[src/rtl/afpw_pkg.sv]
// Shared types and constants for the AXI frame pattern writer.
package afpw_pkg;

    typedef enum logic [2:0] {
        StIdle,
        StAddr,
        StData,
        StResp,
        StFdone
    } afpw_state_e;

    localparam logic [1:0] PAT_SOLID = 2'd0;
    localparam logic [1:0] PAT_BARS  = 2'd1;
    localparam logic [1:0] PAT_GRAD  = 2'd2;
    localparam logic [1:0] PAT_CHK   = 2'd3;

    localparam logic [1:0] BURST_INCR = 2'b01;
    localparam logic [1:0] RESP_OKAY  = 2'b00;

    // Framebuffer pixel layout is {A,R,B,G}.
    function automatic logic [31:0] pix_word(logic [7:0] r, logic [7:0] g, logic [7:0] b);
        return {8'hFF, r, b, g};
    endfunction

endpackage

[src/rtl/afpw_pixel_gen.sv]
// Pattern generator: tracks x/y/bar position and registers one AXI beat of pixels,
// prepared ahead so the next beat is ready on the cycle after a handshake.
module afpw_pixel_gen
    import afpw_pkg::*;
#(
    parameter int unsigned DATA_W    = 64,
    parameter int unsigned PIX_BYTES = 4,
    parameter int unsigned FRAME_W   = 1920,
    parameter int unsigned CHK_SHIFT = 5
) (
    input  logic              aclk,
    input  logic              aresetn,
    input  logic              start_i,
    input  logic              advance_i,
    input  logic [1:0]        mode_i,
    input  logic [23:0]       rgb_i,
    output logic [DATA_W-1:0] data_o
);

    localparam int unsigned PIX_W = 8 * PIX_BYTES;
    localparam int unsigned PPB   = DATA_W / PIX_W;
    localparam int unsigned CW    = 16;
    localparam logic [CW-1:0] BAR_PIX  = CW'(FRAME_W / 8);
    localparam logic [CW-1:0] LINE_PIX = CW'(FRAME_W);

    logic [CW-1:0]     x_q, y_q, nb_q;
    logic [2:0]        bar_q;
    logic [1:0]        mode_q;
    logic [23:0]       rgb_q;
    logic [DATA_W-1:0] data_q;

    logic [CW-1:0]     x_d, y_d, nb_d;
    logic [2:0]        bar_d;
    logic [DATA_W-1:0] data_d;
    logic [1:0]        mode_c;
    logic [23:0]       rgb_c;
    logic [CW-1:0]     px, bnd;
    logic [2:0]        bar_c;
    logic [7:0]        r, g, bl;

    always_comb begin
        mode_c = start_i ? mode_i : mode_q;
        rgb_c  = start_i ? rgb_i : rgb_q;

        // Bar tracking: nb is the first column of the next bar, so no divider is needed.
        x_d   = x_q + CW'(PPB);
        y_d   = y_q;
        bar_d = bar_q;
        nb_d  = nb_q;
        for (int unsigned i = 1; i <= PPB; i++) begin
            if (x_q + CW'(i) >= nb_d) begin
                bar_d = bar_d + 3'd1;
                nb_d  = nb_d + BAR_PIX;
            end
        end
        if (x_d == LINE_PIX) begin
            x_d   = '0;
            y_d   = y_q + CW'(1);
            bar_d = '0;
            nb_d  = BAR_PIX;
        end
        if (start_i) begin
            x_d   = '0;
            y_d   = '0;
            bar_d = '0;
            nb_d  = BAR_PIX;
        end

        bar_c  = bar_d;
        bnd    = nb_d;
        px     = '0;
        r      = '0;
        g      = '0;
        bl     = '0;
        data_d = '0;
        for (int unsigned i = 0; i < PPB; i++) begin
            px = x_d + CW'(i);
            if (px >= bnd) begin
                bar_c = bar_c + 3'd1;
                bnd   = bnd + BAR_PIX;
            end
            unique case (mode_c)
                PAT_SOLID: {r, g, bl} = rgb_c;
                PAT_BARS:  {r, g, bl} = {{8{bar_c[2]}}, {8{bar_c[1]}}, {8{bar_c[0]}}};
                PAT_GRAD:  {r, g, bl} = {px[7:0], y_d[7:0], 8'h80};
                PAT_CHK:   {r, g, bl} = (px[CHK_SHIFT] ^ y_d[CHK_SHIFT]) ? ~rgb_c : rgb_c;
                default:   {r, g, bl} = rgb_c;
            endcase
            data_d[i*PIX_W +: PIX_W] = PIX_W'(pix_word(r, g, bl));
        end
    end

    always_ff @(posedge aclk or negedge aresetn) begin
        if (!aresetn) begin
            x_q    <= '0;
            y_q    <= '0;
            nb_q   <= BAR_PIX;
            bar_q  <= '0;
            mode_q <= PAT_SOLID;
            rgb_q  <= '0;
            data_q <= '0;
        end else if (start_i || advance_i) begin
            x_q    <= x_d;
            y_q    <= y_d;
            nb_q   <= nb_d;
            bar_q  <= bar_d;
            data_q <= data_d;
            if (start_i) begin
                mode_q <= mode_i;
                rgb_q  <= rgb_i;
            end
        end
    end

    assign data_o = data_q;

endmodule

[src/rtl/axi_frame_pattern_writer.sv]
// AXI3 write master filling a framebuffer with a test pattern in fixed INCR bursts,
// one burst outstanding at a time.
module axi_frame_pattern_writer
    import afpw_pkg::*;
#(
    parameter int unsigned        ADDR_W     = 32,
    parameter int unsigned        DATA_W     = 64,
    parameter int unsigned        PIX_BYTES  = 4,
    parameter int unsigned        FRAME_W    = 1920,
    parameter int unsigned        FRAME_H    = 1080,
    parameter int unsigned        BURST_LEN  = 16,
    parameter logic [ADDR_W-1:0]  ADDR_START = 32'h1000_0000,
    parameter int unsigned        CHK_SHIFT  = 5
) (
    input  logic                aclk,
    input  logic                aresetn,
    input  logic                enable,
    input  logic [1:0]          pattern_mode,
    input  logic [23:0]         solid_rgb,
    input  logic                err_clr,
    output logic [ADDR_W-1:0]   m_axi_awaddr,
    output logic [3:0]          m_axi_awlen,
    output logic [2:0]          m_axi_awsize,
    output logic [1:0]          m_axi_awburst,
    output logic                m_axi_awvalid,
    input  logic                m_axi_awready,
    output logic [DATA_W-1:0]   m_axi_wdata,
    output logic [DATA_W/8-1:0] m_axi_wstrb,
    output logic                m_axi_wlast,
    output logic                m_axi_wvalid,
    input  logic                m_axi_wready,
    input  logic [1:0]          m_axi_bresp,
    input  logic                m_axi_bvalid,
    output logic                m_axi_bready,
    output logic                frame_done,
    output logic                err_sticky,
    output logic [15:0]         frame_count
);

    localparam int unsigned PIX_PER_BEAT = DATA_W / (8 * PIX_BYTES);
    localparam int unsigned BURST_BYTES  = BURST_LEN * DATA_W / 8;
    localparam int unsigned FRAME_BYTES  = FRAME_W * FRAME_H * PIX_BYTES;
    localparam logic [ADDR_W-1:0] ADDR_END  = ADDR_START + ADDR_W'(FRAME_BYTES);
    localparam logic [3:0]        LAST_BEAT = 4'(BURST_LEN - 1);

    if (FRAME_BYTES % BURST_BYTES != 0) begin : g_chk_frame
        $error("FRAME_BYTES must be a multiple of BURST_BYTES");
    end
    if (4096 % BURST_BYTES != 0) begin : g_chk_4k
        $error("BURST_BYTES must divide 4096");
    end
    if (BURST_LEN < 1 || BURST_LEN > 16) begin : g_chk_len
        $error("BURST_LEN must be 1..16");
    end
    if (PIX_PER_BEAT == 0 || FRAME_W % PIX_PER_BEAT != 0 || FRAME_W % 8 != 0) begin : g_chk_w
        $error("FRAME_W must be a multiple of PIX_PER_BEAT and of 8");
    end

    afpw_state_e       state_q;
    logic [ADDR_W-1:0] addr_q, awaddr_q, next_addr;
    logic [3:0]        beat_q;
    logic              awvalid_q, wvalid_q, wlast_q, bready_q, frame_done_q, err_q;
    logic [15:0]       frame_count_q;
    logic              start, advance;

    assign next_addr = addr_q + ADDR_W'(BURST_BYTES);
    assign start     = (state_q == StIdle) && enable;
    assign advance   = wvalid_q && m_axi_wready;

    always_ff @(posedge aclk or negedge aresetn) begin
        if (!aresetn) begin
            state_q       <= StIdle;
            addr_q        <= '0;
            awaddr_q      <= '0;
            beat_q        <= '0;
            awvalid_q     <= 1'b0;
            wvalid_q      <= 1'b0;
            wlast_q       <= 1'b0;
            bready_q      <= 1'b0;
            frame_done_q  <= 1'b0;
            err_q         <= 1'b0;
            frame_count_q <= '0;
        end else begin
            unique case (state_q)
                StIdle: begin
                    if (enable) begin
                        addr_q    <= ADDR_START;
                        awaddr_q  <= ADDR_START;
                        awvalid_q <= 1'b1;
                        state_q   <= StAddr;
                    end
                end
                StAddr: begin
                    if (m_axi_awready) begin
                        awvalid_q <= 1'b0;
                        wvalid_q  <= 1'b1;
                        beat_q    <= '0;
                        wlast_q   <= (BURST_LEN == 1);
                        state_q   <= StData;
                    end
                end
                StData: begin
                    if (m_axi_wready) begin
                        beat_q <= beat_q + 4'd1;
                        if (wlast_q) begin
                            wvalid_q <= 1'b0;
                            wlast_q  <= 1'b0;
                            bready_q <= 1'b1;
                            state_q  <= StResp;
                        end else begin
                            wlast_q <= (beat_q + 4'd1 == LAST_BEAT);
                        end
                    end
                end
                StResp: begin
                    if (m_axi_bvalid) begin
                        bready_q <= 1'b0;
                        addr_q   <= next_addr;
                        if (next_addr == ADDR_END) begin
                            frame_done_q <= 1'b1;
                            state_q      <= StFdone;
                        end else begin
                            awaddr_q  <= next_addr;
                            awvalid_q <= 1'b1;
                            state_q   <= StAddr;
                        end
                    end
                end
                StFdone: begin
                    frame_done_q  <= 1'b0;
                    frame_count_q <= frame_count_q + 16'd1;
                    state_q       <= StIdle;
                end
                default: state_q <= StIdle;
            endcase

            // A new error wins over a simultaneous clear.
            if (bready_q && m_axi_bvalid && m_axi_bresp != RESP_OKAY) begin
                err_q <= 1'b1;
            end else if (err_clr) begin
                err_q <= 1'b0;
            end
        end
    end

    afpw_pixel_gen #(
        .DATA_W   (DATA_W),
        .PIX_BYTES(PIX_BYTES),
        .FRAME_W  (FRAME_W),
        .CHK_SHIFT(CHK_SHIFT)
    ) u_pixel_gen (
        .aclk     (aclk),
        .aresetn  (aresetn),
        .start_i  (start),
        .advance_i(advance),
        .mode_i   (pattern_mode),
        .rgb_i    (solid_rgb),
        .data_o   (m_axi_wdata)
    );

    assign m_axi_awaddr  = awaddr_q;
    assign m_axi_awlen   = LAST_BEAT;
    assign m_axi_awsize  = 3'($clog2(DATA_W / 8));
    assign m_axi_awburst = BURST_INCR;
    assign m_axi_awvalid = awvalid_q;
    assign m_axi_wstrb   = '1;
    assign m_axi_wlast   = wlast_q;
    assign m_axi_wvalid  = wvalid_q;
    assign m_axi_bready  = bready_q;
    assign frame_done    = frame_done_q;
    assign err_sticky    = err_q;
    assign frame_count   = frame_count_q;

endmodule

[config.mk]
export PLATFORM = asap7
export DESIGN_NAME = axi_frame_pattern_writer
export DESIGN_NICKNAME = d
export VERILOG_FILES = /design/src/rtl/afpw_pkg.sv /design/src/rtl/afpw_pixel_gen.sv /design/src/rtl/axi_frame_pattern_writer.sv
export SDC_FILE = /design/constraint.sdc
export NUM_CORES = 1
export LEC_CHECK = 0
export BUFFER_PORTS_ARGS = -buffer_cell BUFx4_ASAP7_75t_R
export CAP_MARGIN = 25
export CORE_MARGIN = 1.5
export CORE_UTILIZATION = 33
export CORNER = BC
export CTS_CLUSTER_DIAMETER = 10
export CTS_CLUSTER_SIZE = 16
export DETAILED_ROUTE_END_ITERATION = 10
export PLACE_DENSITY = 0.58
export SYNTH_ARGS = -nofsm -noshare
export SYNTH_HDL_FRONTEND = slang
export SYNTH_SLANG_ARGS = --single-unit
[constraint.sdc]
# times in ps, capacitances in fF
create_clock -name aclk -period 1650 [get_ports aclk]
set_input_delay 0 -clock aclk [delete_from_list [all_inputs] [get_ports aclk]]
set_output_delay 0 -clock aclk [all_outputs]
set_load 2 [all_outputs]
==> results of run 1 <==
## kinds of logic (layout without fill, tap and decap cells)
| group | Yosys count | after routing |
|---|---|---|
| AND/OR/NAND/NOR | 492 | 492 |
| AO/OA/AOI/OAI | 484 | 484 |
| buffers and inverters | 330 | 486 |
| flip-flops | 211 | 211 |
| XOR/XNOR | 159 | 159 |
| adder cells (fa/ha/maj) | 9 | 9 |
| other | 2 | 228 |
## power by group through the flow
stage / Sequential [W] / Combinational, W / Clock [W]
2_1_floorplan: 0.000279 / 0.000901 / 0
3_3_place_gp: 0.000303 / 0.000983 / 0
3_5_place_dp: 0.000304 / 0.000991 / 0
4_1_cts: 0.000300 / 0.00101 / 0.000189
5_1_grt: 0.000304 / 0.00105 / 0.000195
6_report: 0.000301 / 0.00101 / 0.000186
## registers in the layout (all words and copies together), names as in the netlist
name / flops
m_axi_awvalid: 1
state_q: 3
m_axi_bready: 1
m_axi_wlast: 1
u_pixel_gen.mode_q: 2
u_pixel_gen.nb_q: 16
frame_done: 1
u_pixel_gen.rgb_q: 24
m_axi_awaddr: 32
addr_q: 32
u_pixel_gen.bar_q: 3
frame_count: 16
beat_q: 4
u_pixel_gen.data_o: 49
u_pixel_gen.x_q: 16
err_sticky: 1
u_pixel_gen.y_q: 8
m_axi_wvalid: 1
## cell usage after synthesis (37+ instances only)
library cell / count
DFFASRHQNx1: 211
INVx1: 179
BUFx2: 140
AO21x1: 132
XNOR2x2: 121
AND2x2: 81
NOR2x1: 77
NAND2x1: 71
OR3x1: 69
OA21x2: 65
OAI21x1: 64
AND3x1: 62
OR2x2: 42
AND4x1: 37
## worst min-delay path by stage
| stage | from | endpoint | slack [ps] | cells after the start |
|---|---|---|---|---|
| 4_1_cts | solid_rgb[17] | u_pixel_gen.rgb_q[17] | 2 | 5 |
| 6_report | aresetn | u_pixel_gen.nb_q[7] | 4 | 6 |
| 3_3_place_gp | err_clr | err_sticky | 21 | 3 |
| 5_1_grt | aresetn | u_pixel_gen.nb_q[7] | 2 | 6 |
| 3_5_place_dp | err_clr | err_sticky | 22 | 3 |
| 2_1_floorplan | aresetn | u_pixel_gen.nb_q[4] | -26 | 0 |
## cells in the final DEF (no fill, tap or decap), types with 64 or more instances in the layout
| cell | count |
|---|---|
| XNOR2x2 | 121 |
| OA21x2 | 65 |
| INVx1 | 179 |
| TIEHIx1 | 226 |
| AND2x2 | 81 |
| OR3x1 | 69 |
| NAND2x1 | 71 |
| DFFASRHQNx1 | 211 |
| BUFx2 | 123 |
| NOR2x1 | 77 |
| BUFx4 | 152 |
| OAI21x1 | 64 |
| AO21x1 | 132 |
## stage by stage
| stage | util (%) | cells | power (W) | cell area, um^2 |
|---|---|---|---|---|
| floorplan | - | 1913 | 0.00118 | 239 |
| global placement | 36.3 | 2163 | 0.00129 | 250 |
| detailed placement | 36.4 | 2164 | 0.00129 | 250 |
| CTS | 38.7 | 2312 | 0.00150 | 267 |
| global route | 38.7 | 2312 | 0.00155 | 267 |
| finish | 38.7 | 2312 | 0.00150 | 267 |
## tightest hold or removal path, cell delays in order
cell and delay [ps]:
BUFx2 10, BUFx2 12, BUFx2 11, BUFx2 11
BUFx4 19, BUFx2 22
## per-layer routing
layer	vias up	track usage [%]
M1	6316	-
M2	9792	18.7
M3	965	15.8
M4	107	1.60
M5	0	1.09
M6	0	0
M7	-	0
## layout make-up
class                   count  share of cell area (%)
clock buffers              22                    2.36
tie cells                 228                    3.74
multi-input cells        1144                    48.5
clock inverters             2                   0.252
well taps                 243                    2.66
inverters                 179                    2.94
flip-flops and latches    211                    30.0
repair buffers            283                    9.54
## what timing repair did
item,in CTS,in global routing
hold buffers,124,0
setup endpoints to repair,0,0
hold endpoints to repair,179,0
==> key figures, run 1 <==
Logic synthesis
  • Ys Warns: 1
  • Top cell type's share of synthesized area: 35.0%
  • Seq/Total Area, Yosys: 35.0%
  • Avg Inst Size Synth: 0.136 um^2
  • Most used DFF post-synth: DFFASRHQNx1
  • Synth area leaders: DFFASRHQNx1, XNOR2x2, AO21x1
  • Ys async rst share: 100%
  • Post-Syn Area: 229 um^2
  • Adder-Cell Fraction of Synth Area: 0.516%
  • Post-synthesis compound-gate area fraction: 24.9%
  • Largest family of logic cells by synthesized area: compound AO/OA/AOI/OAI gates
  • Synth unique cells: 48
  • XOR/XNOR Fraction of Synth Area: 11.2%
  • Post-synth top area cell: DFFASRHQNx1
  • Seq cells post-synth: 211
  • Simple-gate share of the synthesized area: 19.9%
  • Syn Inst Count: 1,687

Finish
  • Share of layout cells above drive strength 1: 35.6%
  • Nets: 2,100
  • Area occupied by multi-input gates: 129 um^2
  • Sequential Area: 80.0 um^2
  • Syn-to-layout area delta: 16.6%
  • Ant. Diodes: 0
  • Fillcell total: 3,320

Timing
  • Setup Skew: 6.12 ps
  • Final min period: 965 ps
  • Final Max Tran Viols: 0
  • Worst slew pin tran: 227 ps
  • Setup violators final: 0
  • Unrepaired setup endpoints after global routing: false
  • Final Worst Setup Slack: 685 ps
  • Rel. slew slack: 29.0%
  • Period Utilization, post-route: 58.5%
  • Post-route setup TNS: 0 ps
  • F_max: 1.04 GHz
  • Final Hold Slack: 3.95 ps
  • Hold Fails Final Rpt: 0

Placement
  • IO buf count: 152
  • Dpl hpwl: 4060 um
  • RePlAce Congestion: 0.571
  • Pre-CTS setup slack: 698 ps

Setup path
  • Capturing point of the worst reg2reg path: u_pixel_gen.data_o[54]
  • Worst Setup EP: u_pixel_gen.data_o[54]
  • CP endpoint kind: flop
  • Worst r2r src: u_pixel_gen.x_q[1]
  • Critical path data arrival time: 1013 ps
  • Reg2reg path depth: 28
  • CP max FO: 20
  • Req. time, crit path: 1698 ps
  • Buf/Inv on CP: 0
  • Slowest stage delay, CP: 89 ps
  • Crit path max-delay family: compound AO/OA/AOI/OAI gates
  • Crit start category: flop
  • Reg2reg setup slack: 685 ps
  • Slowest stage cell, crit path: DFFASRHQNx1
  • Worst path depth: 28
  • Setup CP Type: reg2reg
  • Setup crit start: u_pixel_gen.x_q[1]

Route
  • Via count: 17,200
  • Post-route DRC violation count: 0
  • M4 routed WL: 499 um
  • DR iter-0 viols: 473
  • DRT M2 WL: 2260 um
  • Avg Vias per Cell: 7.43
  • WL final: 5710 um
  • DRT antenna net count: 0
  • M3 Wirelength: 2840 um
  • Router iterations before antenna repair: 4
  • Average wire per standard cell: 2.47 um
  • DR top layer: M5

Clocking
  • CTS tree: built
  • Post-CTS Setup Bufs: 0
  • Clock Latency Late Sink: 67 ps
  • Clock Path Buffers: 3
  • Sinks on Clock Net: 211
  • Inserted Clock Buffers: 18
  • # H-tree levels: 1
  • Clk slew on worst S/H paths: 12 ps
  • Root Buffer: BUFx8

Run status
  • Status: complete, no violations

Floorplanning
  • Cell Rows: 97
  • Top Ports: 170
  • Initial Utilization: 33.2%
  • Die Wd: 29.3 um
  • Total core area: 689 um^2
  • Die Footprint: 860 um^2
  • Die Y: 29.3 um

Power
  • NetSw: 0.000624 W
  • Worst vdd ir: 2090 uV
  • Clock power share: 12.4%
  • Internal power: 0.000876 W
  • Pwr per Cell Area: 5630 nW/um^2
  • Switching Fraction: 41.6%
  • Static leakage: 148 nW
  • Sequential share of power: 20.1%
  • Combinational Power Share: 67.5%

Min path
  • Hold WC Path Type: in2async

GRT
  • First-pass GRT wire length: 8610 um
  • Total grt overflow: 0
  • Vias in the first global route: 15,200
  • Largest net degree at the start of global routing: 109
  • All-Layer GR Usage: 7.67%

Flow run
  • Max-cap violations: 0
Power figures use the tool's default switching activity.
==> inputs of run 2 (changes only) <==
--- a/config.mk
+++ b/config.mk
@@ -13,7 +13,7 @@
 export CTS_CLUSTER_DIAMETER = 10
 export CTS_CLUSTER_SIZE = 16
 export DETAILED_ROUTE_END_ITERATION = 10
-export PLACE_DENSITY = 0.58
+export PLACE_DENSITY = 0.59
 export SYNTH_ARGS = -nofsm -noshare
 export SYNTH_HDL_FRONTEND = slang
 export SYNTH_SLANG_ARGS = --single-unit
==> constraint.sdc (replaced) <==
# times in ps, capacitances in fF
create_clock -name aclk -period 800 [get_ports aclk]
set_input_delay 0 -clock aclk [delete_from_list [all_inputs] [get_ports aclk]]
set_output_delay 0 -clock aclk [all_outputs]
set_load 2 [all_outputs]
==> run 2 against run 1 <==
Hold slack better by 0.99 ps. Setup slack worse by 670 ps. First-iteration DRC count down 4.7%. Combinational power up 120%. Wire length down 0.89%. Maximum frequency up 24%. Clock skew down 1.0 ps. Critical path type unchanged. Die area unchanged. Sequential share of layout area down 0.53 points. Via count up 1.7%.
==> key figures, run 2 (synthesis gave the netlist of run 1 again) <==
Placement
  • Dpl hpwl: 4170 um (was 4060 um)
  • Pre-CTS setup slack: 7.69 ps (was 698 ps)
  • RePlAce Congestion: 0.568 (was 0.571)
  • IO buf count: 152 (unchanged)
  • Post-placement cell count: 2,230 (was 2,164)

GRT
  • All-Layer GR Usage: 7.63% (was 7.67%)
  • First-pass GRT wire length: 8620 um (was 8610 um)
  • Vias in the first global route: 15,600 (was 15,200)
  • Largest net degree at the start of global routing: 104 (was 109)
  • Total grt overflow: 0 (unchanged)

Power
  • Static leakage: 154 nW (was 148 nW)
  • Tot Pwr: 0.00316 W (was 0.00150 W)
  • Pwr per Cell Area: 11,600 nW/um^2 (was 5630 nW/um^2)
  • Worst vdd ir: 4790 uV (was 2090 uV)

Setup path
  • CP max FO: 8 (was 20)
  • Req. time, crit path: 847 ps (was 1698 ps)
  • Setup CP Type: reg2reg (unchanged)
  • Crit path max-delay family: simple AND/OR/NAND/NOR gates (was compound AO/OA/AOI/OAI gates)
  • Slowest stage cell, crit path: DFFASRHQNx1 (unchanged)
  • Slowest stage delay, CP: 47 ps (was 89 ps)
  • CP endpoint kind: flop (unchanged)
  • Critical path data arrival time: 828 ps (was 1013 ps)
  • Buf/Inv on CP: 5 (was 0)
  • Crit start category: flop (unchanged)

Floorplanning
  • Top Ports: 170 (unchanged)
  • Die Footprint: 860 um^2 (unchanged)
  • Die Y: 29.3 um (unchanged)
  • Total core area: 689 um^2 (unchanged)
  • Cell Rows: 97 (unchanged)
  • Initial Utilization: 33.2% (unchanged)
  • Die Wd: 29.3 um (unchanged)

Route
  • Avg Vias per Cell: 7.36 (was 7.43)
  • DR iter-0 viols: 451 (was 473)
  • Via count: 17,500 (was 17,200)
  • Average wire per standard cell: 2.38 um (was 2.47 um)
  • WL final: 5660 um (was 5710 um)
  • Router iterations before antenna repair: 4 (unchanged)
  • DRT antenna net count: 0 (unchanged)
  • Post-route DRC violation count: 0 (unchanged)

Timing
  • Unrepaired setup endpoints after global routing: false (unchanged)
  • Period Utilization, post-route: 97.6% (was 58.5%)
  • Final Worst Setup Slack: 19.5 ps (was 685 ps)
  • Final Max Tran Viols: 0 (unchanged)
  • Setup violators final: 0 (unchanged)
  • Setup Skew: 5.10 ps (was 6.12 ps)
  • Worst slew pin tran: 301 ps (was 227 ps)
  • Post-route setup TNS: 0 ps (unchanged)
  • F_max: 1.28 GHz (was 1.04 GHz)
  • Hold Fails Final Rpt: 0 (unchanged)
  • Final min period: 780 ps (was 965 ps)
  • Rel. slew slack: 6.06% (was 29.0%)

Clocking
  • Sinks on Clock Net: 211 (unchanged)
  • Clk slew on worst S/H paths: 11 ps (was 12 ps)
  • CTS tree: built (unchanged)
  • # H-tree levels: 1 (unchanged)
  • Root Buffer: BUFx8 (unchanged)
  • Inserted Clock Buffers: 17 (was 18)
  • Clock Path Buffers: 3 (unchanged)
  • Clock Latency Late Sink: 66 ps (was 67 ps)

Min path
  • Hold WC Path Type: in2reg (was in2async)

Finish
  • Non-Filler Instances: 2,374 (was 2,312)
  • Syn-to-layout area delta: 18.7% (was 16.6%)
  • Share of layout cells above drive strength 1: 37.7% (was 35.6%)
  • Fillcell total: 3,362 (was 3,320)
  • Most common cell after layout, fill and taps aside: TIEHIx1 (unchanged)
  • Utilization after layout: 39.4% (was 38.7%)
  • Nets: 2,165 (was 2,100)
  • Ant. Diodes: 0 (unchanged)
  • Max reg flops: 49 (unchanged)
  • Leading cell types in the layout, fill and taps excluded: TIEHIx1, DFFASRHQNx1, INVx1 (unchanged)

Flow run
  • Max-cap violations: 0 (unchanged)

Run status
  • Status: complete, no violations (unchanged)
==> run 2: worst paths after layout <==
kind,startpoint,to,slack (ps),cells past startpoint
setup / recovery,u_pixel_gen.x_q[6],u_pixel_gen.data_o[54],20,32
hold / removal,solid_rgb[15],u_pixel_gen.rgb_q[15],5,5
setup reg to reg,u_pixel_gen.x_q[6],u_pixel_gen.data_o[54],20,32
hold reg to reg,m_axi_awaddr[6],m_axi_awaddr[6],39,1
max in group asynchronous,aresetn,u_pixel_gen.rgb_q[9],611,8
min in group asynchronous,aresetn,u_pixel_gen.data_o[45],5,7
==> run 2: repair_timing <==
action | in CTS | in global routing
hold endpoints to repair | 154 | 1
setup buffers | 0 | 4
setup endpoints to repair | 0 | 23
hold buffers | 118 | 1
==> run 2: worst register-to-register path: cells and delay by family, from the launching register on <==
kind	cells	stage delay, ps
buf+inv	5	89
flops	1	47
xor+xnor	2	38
compound gates	11	270
simple gates	14	320
==> run 2: metrics by stage <==
stage	hold WS, ps	cell area, um^2
after floorplan	-25.8	239
after global placement	11.7	256
after detailed placement	12.4	257
after CTS	0.445	271
after global routing	3.79	271
final	4.94	271
==> run 2: layout make-up <==
type | count | area [um^2] | share of cell area (%)
sequential | 211 | 80.0 | 29.5
clock buffer | 18 | 5.19 | 1.91
timing repair buffer | 348 | 31.5 | 11.6
multi-input combinational | 1145 | 130 | 47.8
tap | 243 | 7.09 | 2.61
tie | 228 | 9.97 | 3.67
clock inverter | 2 | 0.190 | 0.0698
inverter | 179 | 7.83 | 2.88
==> run 2: metal layers <==
metal / wire [um] / track usage, %
M7: 0 / 0
M6: 0 / 0
M5: 152 / 1.44
M4: 436 / 1.39
M3: 2760 / 15.5
M2: 2310 / 18.8
==> run 2: power by group <==
group,switching [W],total [W],internal (W),leakage [nW]
Sequential,0.0000884,0.000591,0.000503,23.1
Combinational,0.00107,0.00224,0.00117,126
Clock,0.000149,0.000332,0.000183,5.32
Total,0.00130,0.00316,0.00186,154
